==> src/rtl/serial_adder_pipe.sv <==
// serial_adder_pipe: WIDTH-bit add/subtract computed CHUNK bits per clock through a CHUNK-wide ripple.
// Latency: out_valid rises WIDTH/CHUNK cycles after the accepting edge; one op per N+2 cycles.
// Backpressure: in_ready only in IDLE; the result is held in DONE until out_ready is seen.
module serial_adder_pipe #(
  parameter int WIDTH = 16,
  parameter int CHUNK = 4
) (
  input  logic             clk,
  input  logic             rst_n,
  input  logic             in_valid,
  output logic             in_ready,
  input  logic [WIDTH-1:0] a,
  input  logic [WIDTH-1:0] b,
  input  logic             cin,
  input  logic             sub,
  output logic             out_valid,
  input  logic             out_ready,
  output logic [WIDTH-1:0] sum,
  output logic             cout,
  output logic             ovf
);

  localparam int N  = WIDTH / CHUNK;
  localparam int CW = (N > 1) ? $clog2(N) : 1;
  localparam logic [CW-1:0] LAST = CW'(N - 1);

  generate
    if (WIDTH < 1 || CHUNK < 1 || (WIDTH % CHUNK) != 0) begin : g_bad_cfg
      $error("serial_adder_pipe: WIDTH must be a positive multiple of CHUNK");
    end
  endgenerate

  typedef enum logic [1:0] {
    IDLE = 2'd0,
    RUN  = 2'd1,
    DONE = 2'd2
  } state_t;

  state_t           state;
  logic [CW-1:0]    cnt;
  logic [WIDTH-1:0] a_q;
  logic [WIDTH-1:0] b_q;   // already inverted for subtract
  logic             carry;

  logic [CHUNK-1:0] chunk_sum;
  logic [CHUNK:0]   chain;  // chain[i] = carry into bit i of the current chunk
  logic [WIDTH-1:0] sum_shift;

  // Handshake flags are pure decodes of the state register.
  assign in_ready  = (state == IDLE);
  assign out_valid = (state == DONE);

  // Ripple the low CHUNK bits of the remaining operands with the running carry.
  always_comb begin
    chain     = '0;
    chunk_sum = '0;
    chain[0]  = carry;
    for (int i = 0; i < CHUNK; i++) begin
      chunk_sum[i] = a_q[i] ^ b_q[i] ^ chain[i];
      chain[i+1]   = (a_q[i] & b_q[i]) | (chain[i] & (a_q[i] ^ b_q[i]));
    end
  end

  // New chunk enters at the MSB end; after N chunks the first one sits at the LSB.
  generate
    if (CHUNK == WIDTH) begin : g_single
      assign sum_shift = chunk_sum;
    end else begin : g_multi
      assign sum_shift = {chunk_sum, sum[WIDTH-1:CHUNK]};
    end
  endgenerate

  // Control FSM and datapath registers; reset discards any operation in flight.
  always_ff @(posedge clk or negedge rst_n) begin
    if (!rst_n) begin
      state <= IDLE;
      cnt   <= '0;
      a_q   <= '0;
      b_q   <= '0;
      carry <= 1'b0;
      sum   <= '0;
      cout  <= 1'b0;
      ovf   <= 1'b0;
    end else begin
      case (state)
        IDLE: begin
          if (in_valid) begin
            a_q   <= a;
            b_q   <= sub ? ~b : b;
            carry <= cin ^ sub;
            cnt   <= '0;
            state <= RUN;
          end
        end
        RUN: begin
          sum   <= sum_shift;
          a_q   <= a_q >> CHUNK;
          b_q   <= b_q >> CHUNK;
          carry <= chain[CHUNK];
          cnt   <= cnt + 1'b1;
          if (cnt == LAST) begin
            // Final chunk holds the word MSB: overflow is carry-in vs carry-out of it.
            cout  <= chain[CHUNK];
            ovf   <= chain[CHUNK] ^ chain[CHUNK-1];
            state <= DONE;
          end
        end
        DONE: begin
          if (out_ready) begin
            state <= IDLE;
          end
        end
        default: state <= IDLE;
      endcase
    end
  end

endmodule

==> config.mk <==
export PLATFORM = asap7
export DESIGN_NAME = serial_adder_pipe
export DESIGN_NICKNAME = d
export VERILOG_FILES = /design/src/rtl/serial_adder_pipe.sv
export SDC_FILE = /design/constraint.sdc
export NUM_CORES = 1
export LEC_CHECK = 0
export BUFFER_PORTS_ARGS = -buffer_cell BUFx4_ASAP7_75t_R
export CORE_MARGIN = 1.2
export CORE_UTILIZATION = 56
export CORNER = BC
export DETAILED_ROUTE_END_ITERATION = 6
export PLACE_DENSITY = 0.88
export SKIP_LAST_GASP = 1
export SYNTH_ARGS = -nofsm -noshare
export SYNTH_HDL_FRONTEND = slang
export SYNTH_SLANG_ARGS = --single-unit
==> constraint.sdc <==
# times in ps, capacitances in fF
create_clock -name clk -period 308 [get_ports clk]
set_input_delay 61.6 -clock clk [delete_from_list [all_inputs] [get_ports clk]]
set_output_delay 61.6 -clock clk [all_outputs]
set_load 3 [all_outputs]
==> metrics, run 1 <==
CTS Hold Bufs 0; total global-route track usage 7.987%; critical path type reg2out; area post-placement between 50 and 60 um2; maximum vdd drop 0.006954 V; ANT nets after route 0; WL/cell 1.728 um; synth warn 1; TritonCTS clock tree built; # resized after CTS 0; CTS Sinks 55; Setup violations, final 0; CP required roughly 250 ps; Die W 11.04 um; adder-cell area share of the yosys netlist 1.952%; Inserted Diodes 0; TNS Setup 0 ps; clk buf depth 2; min-delay worst type in2async; H-Tree Level Count 2; Worst EP arrival 198 ps; XOR/XNOR Fraction of Synth Area 6.901%; Nets 429; Placeable Area between 70 and 80 um2; Vert. Die Dim 11.04 um; Hold Vio Cnt, Final 0; Gate Count Post-Synth about 290; hpwl dp about 570 um; cell area after layout 50.84 um2; post-synth cell types 25; first-pass GRT wire length between 1000 and 1500 um; status finished clean; routed vias/inst about 6.6; Via Count 2960; fin crit share 84.20%; Post-CTS Setup Bufs 0; vias in the first global route 2766; CTS Buf Count 5; crit-path max FO 25; die area 121.9 um2; GP Congestion 0.5781; Simple-Gate Fraction of Synth Area 8.923%; Slew @ Worst Pin 126.7 ps; LEAKAGE ~25 nW; Setup Skew 4.125 ps; Peak Freq 3856 MHz; CP Capture Type output port; Tot Pwr 0.001518 W; CP Launch Type flop; Compound-Gate Fraction of Synth Area 21.37%; main combinational cell family by area after synthesis compound AO/OA/AOI/OAI gates; share of the yosys chip area belonging to registers 49.84%; ys flop type DFFASRHQNx1; 1st-iter DRT viols 94; Root Driver BUFx2; Slew Viols, Final 0; Port Buffers 57; Area growth syn-to-layout 21.54%; final hold slack roughly 26 ps; Post-Route WL roughly 770 um; Site Rows 31; Synth async-reset ratio 100.0%; Synth Cell Area between 40 and 50 um2; starting density of the core 58.21%; DR pass1 iterations 4; # IOs between 50 and 60; share of layout cells above drive strength 1 31.09%; max_cap viols 0; Avg Cell Area, Syn 0.1468 um2; Worst slew margin between 60% and 70%; power density cells 29850 nW/um2; largest net degree at the start of global routing 56; Congestion Overflow GR 0; latest clock arrival within the worst-skew pair 42 ps; unrepaired setup endpoints after global routing false; min cycle time layout 259.3 ps; DRC errors left 0; flops & latches, synth 55; clock-pin slew on the worst setup and hold paths about 32 ps
cells in the mapped netlist (2+ instances only):
| cell type | count | area share (%) |
|---|---|---|
| NAND2x1 | 8 | 1.7 |
| DFFASRHQNx1 | 55 | 50 |
| XNOR2x2 | 2 | 0.77 |
| XOR2x2 | 16 | 6.1 |
| BUFx3 | 5 | 1.0 |
| AND3x1 | 6 | 1.3 |
| FAx1 | 4 | 2.0 |
| OR3x1 | 24 | 5.0 |
| AOI21x1 | 15 | 4.2 |
| INVx1 | 62 | 6.5 |
| BUFx2 | 11 | 1.9 |
| AO32x1 | 19 | 5.3 |
| AND2x2 | 2 | 0.42 |
| BUFx6f | 3 | 1.0 |
| OA21x2 | 18 | 4.4 |
| OA211x2 | 12 | 3.3 |
| AO21x1 | 15 | 3.1 |
sequential cells by signal, indices dropped and copies added (netlist names):
| name | count |
|---|---|
| a_q | 16 |
| b_q | 16 |
| carry | 1 |
| cnt | 2 |
| cout | 1 |
| ovf | 1 |
| state | 2 |
| sum | 16 |
report_power, final:
group	switching, W	leakage (nW)	internal [W]
logic	0.000454	18.0	0.000442
clock network	0.0000767	0.261	0.0000264
registers	0.0000721	6.36	0.000447
total	0.000603	24.7	0.000915
worst max-delay path: stages, from the launching register on:
cell and delay, ps:
DFFASRHQNx1 44, BUFx3 26, INVx2 32, AND2x2 30, BUFx4 21
final timing paths:
check,to,slack [ps],startpoint,depth (start not counted)
max,out_valid,49,state[1],4
min,b_q[6],26,rst_n,1
max reg2reg,ovf,54,a_q[0],11
min reg2reg,a_q[0],40,a_q[0],1
max in group asynchronous,a_q[15],243,rst_n,1
min in group clk,a_q[12],35,a[12],2
through the flow:
stage                     utilization [%]  worst slack (ps)  cells
final                               70.74             48.66    448
after floorplan                         -             71.69    339
after CTS                           70.74             44.70    448
after detailed placement            70.14             59.07    442
after global placement              70.14             66.86    442
after global routing                70.74             38.27    448
placed cells by master (no fill, tap or decap), types with 2 or more instances in the layout:
master,n
FAx1,4
INVx1,62
XOR2x2,16
AND2x2,2
BUFx3,3
OR3x1,24
BUFx4,57
TIEHIx1,55
AOI21x1,15
AO32x1,19
XNOR2x2,2
DFFASRHQNx1,55
AO21x1,15
BUFx2,6
OA21x2,18
AND3x1,6
NAND2x1,8
OA211x2,12
area by class of cell:
type	count	area, um2
timing repair buffer	60	6.080
clock buffer	6	0.4374
tie	55	2.406
sequential	55	20.85
inverter	64	2.887
tap	62	1.808
fill	376	21.02
multi-input combinational	146	16.37
layer usage:
layer / routed length (um) / global-route usage (%)
M2: 262 / 17.87
M3: 383 / 15.95
M4: 90 / 2.647
M5: 37 / 2.775
M6: 0 / 0
M7: 0 / 0
kinds of logic (layout without fill, tap and decap cells):
| kind of cell | after synthesis | in the layout |
|---|---|---|
| AO/OA/AOI/OAI | 82 | 82 |
| adder cells (fa/ha/maj) | 4 | 4 |
| other | 1 | 55 |
| buffers and inverters | 83 | 130 |
| XOR/XNOR | 18 | 18 |
| AND/OR/NAND/NOR | 42 | 42 |
| flip-flops | 55 | 55 |
No activity file was read; power rests on OpenSTA's default activity.
==> run 2: changes to the inputs <==
- ABC_AREA: not set -> 1
- CORE_UTILIZATION: 56 -> 58
- PLACE_DENSITY: 0.88 -> 0.89
- clock period: 308 -> 250 ps (I/O delays scaled with it)
==> metrics, run 2 <==
commonest cells after routing, fill and taps aside INVx1 (69), BUFx4 (57), DFFASRHQNx1 (55), TIEHIx1 (55), NOR2x1 (46); Simple-Gate Fraction of Synth Area 26.88% (+18 points); CTS Hold Bufs 0 (unchanged); # IOs 58 (unchanged); depth of the most critical reg-to-reg path 10 (-1); status finished clean; Synth async-reset ratio 100.0% (unchanged); Synth area leaders DFFASRHQNx1 (41%), NOR2x1 (7.8%), OAI21x1 (6.8%); FF-to-FF Start b_q[0]; max_cap viols 0 (unchanged); Hold Vio Cnt, Final 0 (unchanged); critical path type reg2reg; min cycle time layout 240.0 ps; starting density of the core 59.83% (+1.6 points); top-count cell post-synth INVx1; Site Rows 34 (+9.7%); clk buf depth 2 (unchanged); area post-placement 60.33 um2 (+20%); flops & latches, synth 55 (unchanged); Avg Cell Area, Syn 0.1429 um2 (-2.6%); pre-CTS WS 9.531 ps (-49.54 ps); Setup Skew 5.007 ps (+0.8820 ps); latest clock arrival within the worst-skew pair 43 ps (+2 ps); Nets 511 (+19%); Inserted Diodes 0 (unchanged); 1st-iter DRT viols 37 (-61%); die area 139.4 um2 (+14%); GP Congestion 0.5661 (-2.1%); Vert. Die Dim 11.81 um (+6.9%); # resized after CTS 0 (unchanged); LEAKAGE 29.13 nW (+18%); routed vias/inst 5.857 (-11%); R2R setup slack 10 ps (-44 ps); crit-path max FO 2 (-92%); Root Driver BUFx2; CP Capture Type flop; total global-route track usage 7.815% (-0.17 points); adder-cell area share of the yosys netlist 1.591% (-0.36 points); Compound-Gate Fraction of Synth Area 14.95% (-6.4 points); Setup violations, final 0 (unchanged); XOR/XNOR Fraction of Synth Area 5.627% (-1.3 points); Die W 11.81 um (+6.9%); area of the multi-input gates 25.17 um2 (+54%); Via Count 3151 (+6.5%); Slew Viols, Final 0 (unchanged); commonest cells in the netlist INVx1 (69), DFFASRHQNx1 (55), NOR2x1 (46), OAI21x1 (30), NAND2x1 (28); ys flop type DFFASRHQNx1; main combinational cell family by area after synthesis simple AND/OR/NAND/NOR gates; Worst EP arrival 270 ps (+72 ps); synth warn 1 (unchanged); post-synth cell types 27 (+8.0%); DR pass1 iterations 3 (-1); most common cell after layout, fill and taps aside INVx1; Port Buffers 57 (unchanged); slack of the critical path 10.05 ps (-38.61 ps); Synth Cell Area 51.31 um2 (+23%); register area 20.85 um2 (unchanged); clock-pin slew on the worst setup and hold paths 38 ps (+6 ps); min-delay worst type in2async; maximum vdd drop 0.01492 V (+110%); Peak Freq 4168 MHz; power density cells 36730 nW/um2 (+23%); Congestion Overflow GR 0 (unchanged); Yosys top cell by area DFFASRHQNx1; top flop regs a_q x16, b_q x16, sum x16; cell area after layout 61.10 um2 (+20%); H-Tree Level Count 2 (unchanged); Yosys top cell area share 40.64% (-9.2 points); CTS Sinks 55 (unchanged); vias in the first global route 3266 (+18%); TritonCTS clock tree built; Slew @ Worst Pin 140.6 ps (+13.89 ps); Post-Route WL 826 um (+6.7%); CP Launch Type flop; share of layout cells above drive strength 1 25.53% (-5.6 points); Placeable Area 85.76 um2 (+19%); DRC errors left 0 (unchanged); Worst Setup SP b_q[0]; first-pass GRT wire length 1442 um (+12%); fin crit share 95.98%; ANT nets after route 0 (unchanged); # fillers 432 (+15%); Gate Count Post-Synth 359 (+26%); WL/cell 1.535 um (-11%); FF-to-FF End ovf; largest net degree at the start of global routing 56 (unchanged); Worst slew margin 56.06% (-4.3 points); hpwl dp 647 um (+13%); share of the yosys chip area belonging to registers 40.64% (-9.2 points); CP required 280 ps (+34 ps); Area growth syn-to-layout 19.10%; CTS Buf Count 5 (unchanged)
[run 2: power by group]
| group | switching, W | leakage (nW) | total (W) | internal, W |
|---|---|---|---|---|
| registers | 0.000117 | 6.27 | 0.000667 | 0.000550 |
| logic | 0.000872 | 22.5 | 0.00143 | 0.000560 |
| clock network | 0.000110 | 0.381 | 0.000146 | 0.0000355 |
| total | 0.00110 | 29.1 | 0.00224 | 0.00115 |
[run 2: cell type report]
| type | instances | area share [%] |
|---|---|---|
| clock inverters | 3 | 0.3818 |
| well taps | 68 | 3.245 |
| inverters | 72 | 5.345 |
| clock buffers | 5 | 0.5965 |
| flip-flops and latches | 55 | 34.12 |
| multi-input cells | 212 | 41.18 |
| tie cells | 55 | 3.937 |
| repair buffers | 68 | 11.19 |
[run 2: per-stage QoR]
step                power, W  hold slack (ps)  std cells  TNS, ps  util (%)
finish              0.002244            7.606        538        0     71.25
global route        0.002332            13.72        538  -0.9186     71.25
CTS                 0.002241            18.01        537        0     71.15
detailed placement  0.002099            41.99        528        0     70.35
global placement    0.002070            41.43        528        0     70.35
floorplan           0.001909            33.10        413        0         -
[run 2: worst max-delay path by stage]
stage,end,slack (ps)
floorplan,ovf,24
global placement,ovf,18
detailed placement,ovf,10
CTS,ovf,3
global route,carry,-0.9
finish,ovf,10
[run 2: routing by layer]
layer | track usage, % | wire [um] | vias to the layer above
M7 | 0 | 0 | -
M6 | 0 | 0 | 0
M5 | 1.674 | 26 | 0
M4 | 2.662 | 81 | 30
M3 | 17.43 | 440 | 148
M2 | 16.10 | 277 | 1729
M1 | - | - | 1244
[run 2: critical path, cell delays in order, from the launching register on]
cell         delay (ps)
DFFASRHQNx1          45
INVx1                14
FAx1                 21
INVx1                12
FAx1                 17
INVx1                12
FAx1                 24
INVx1                16
FAx1                 24
XNOR2x2              31
OAI21x1               9
[run 2: repair_timing]
| item | CTS | global route |
|---|---|---|
| pin swaps | 0 | 1 |
| setup buffers | 1 | 1 |
| endpoints found under the setup margin | 1 | 2 |
[run 2: logic make-up after synthesis]
logic type      after synthesis
compound gates               68
xor+xnor                     18
fa+ha+maj                     4
buf+inv                      91
flops                        55
other cells                   1
simple gates                122
==> run 3: changes to the inputs <==
- PLACE_DENSITY: 0.89 -> 0.94
- clock period: 250 -> 230 ps (I/O delays scaled with it)
==> metrics, run 3 (synthesis results as in run 2) <==
commonest cells after routing, fill and taps aside INVx1 (67), BUFx4 (57), DFFASRHQNx1 (55), TIEHIx1 (55), NOR2x1 (46); Vert. Die Dim 11.81 um (unchanged); share of layout cells above drive strength 1 26.74% (+1.2 points); routed vias/inst 6.006 (+2.5%); DR pass1 iterations 4 (+1); starting density of the core 59.83% (unchanged); Tot Pwr 0.002510 W (+12%); maximum vdd drop 0.01699 V (+14%); vias in the first global route 3331 (+2.0%); Hold Vio Cnt, Final 0 (unchanged); CP Launch Type flop; TritonCTS clock tree built; min cycle time layout 232.0 ps (-7.946 ps); Worst EP arrival 263 ps (-7 ps); CTS Buf Count 5 (unchanged); Slew Viols, Final 0 (unchanged); FF-to-FF Start b_q[0]; CP required 261 ps (-19 ps); LEAKAGE 30.09 nW (+3.3%); Site Rows 34 (unchanged); Slew @ Worst Pin 110.4 ps (-30.17 ps); GP Congestion 0.5768 (+1.9%); fin crit share 100.9% (+4.9 points); power density cells 40480 nW/um2 (+10%); R2R setup slack -2 ps (-12 ps); FF-to-FF End carry; Setup Skew 4.237 ps (-0.7694 ps); slack of the critical path -2.005 ps (-12.05 ps); max_cap viols 0 (unchanged); failing checks setup timing; Worst slew margin 65.49% (+9.4 points); CTS Sinks 55 (unchanged); Port Buffers 57 (unchanged); latest clock arrival within the worst-skew pair 43 ps (about the same); largest net degree at the start of global routing 56 (unchanged); critical path type reg2reg; Inserted Diodes 0 (unchanged); Via Count 3261 (+3.5%); DRC errors left 0 (unchanged); H-Tree Level Count 2 (unchanged); Placeable Area 85.76 um2 (unchanged); TNS Setup -3.215 ps (-3.215 ps); total global-route track usage 7.818% (about the same); unrepaired setup endpoints after global routing true; min-delay worst type in2async; top flop regs a_q x16, b_q x16, sum x16; Setup violations, final 2 (+2); Area growth syn-to-layout 20.83%; CP Capture Type flop; Post-Route WL 855 um (+3.5%); Worst Setup SP b_q[0]; most common cell after layout, fill and taps aside INVx1; first-pass GRT wire length 1455 um (+0.90%); ANT nets after route 0 (unchanged); Root Driver BUFx2; 1st-iter DRT viols 49 (+32%); Congestion Overflow GR 0 (unchanged); final hold slack 8.919 ps (+1.312 ps); Nets 516 (+0.98%); clock-pin slew on the worst setup and hold paths 34 ps (-4 ps); # IOs 58 (unchanged); status finished, violations left; die area 139.4 um2 (unchanged); clk buf depth 2 (unchanged); Peak Freq 4310 MHz (+3.4%); WL/cell 1.575 um (+2.6%); hpwl dp 645.1 um (-0.29%); Die W 11.81 um (unchanged); crit-path max FO 2 (unchanged); depth of the most critical reg-to-reg path 12 (+2)
[run 3: changes by cell type in the layout (fill, tap and decap cells not counted), sizes merged]
cell  delta
BUF      +8
INV      -3
[run 3: per-stage QoR]
stage / instances / util, % / area, um2 / setup WS, ps
2_1_floorplan: 413 / - / 53.67 / 3.557
3_3_place_gp: 533 / 71.06 / 60.94 / 7.669
3_5_place_dp: 533 / 71.06 / 60.94 / 3.700
4_1_cts: 541 / 72.02 / 61.76 / -0.3612
5_1_grt: 543 / 72.29 / 61.99 / -9.875
6_report: 543 / 72.29 / 61.99 / -2.005
[run 3: metal layers]
metal | vias to the layer above | routed length (um) | GRT usage, %
M7 | - | 0 | 0
M4 | 43 | 78 | 2.402
M5 | 0 | 35 | 2.331
M3 | 187 | 464 | 17.62
M2 | 1778 | 276 | 15.52
M1 | 1253 | - | -
M6 | 0 | 0 | 0
[run 3: worst max path at each step]
stage	to	slack, ps	cells past startpoint
2_1_floorplan	ovf	4	10
3_3_place_gp	carry	8	12
3_5_place_dp	carry	4	12
4_1_cts	carry	-0.4	12
5_1_grt	carry	-10	12
6_report	carry	-2	12
[run 3: report_power, final]
group | internal [W] | switching [W] | total (W)
Sequential | 0.000597 | 0.000119 | 0.000716
Clock | 0.0000745 | 0.000108 | 0.000183
Combinational | 0.000644 | 0.000967 | 0.00161
Total | 0.00132 | 0.00119 | 0.00251
[run 3: cell type report]
class	instances	area (um2)
flip-flops and latches	55	20.85
fillers	401	23.77
repair buffers	73	7.509
well taps	68	1.983
inverters	72	3.295
multi-input cells	212	25.17
tie cells	55	2.406
clock buffers	8	0.7873
[run 3: critical path, stage by stage (launching register included)]
cell and delay, ps:
DFFASRHQNx1 48, INVx2 12, FAx1 16, INVx1 13, FAx1 14, INVx1 13, FAx1 18, INVx1 15
FAx1 19, BUFx3 20, NOR3x1 11, NOR2x1 11, OAI21x1 11
[run 3: what timing repair did]
item / CTS / global route
gates resized for setup: 2 / 2
pin swaps: 1 / 2
hold buffers: 0 / 0
setup buffers: 0 / 2
endpoints found under the setup margin: 2 / 5
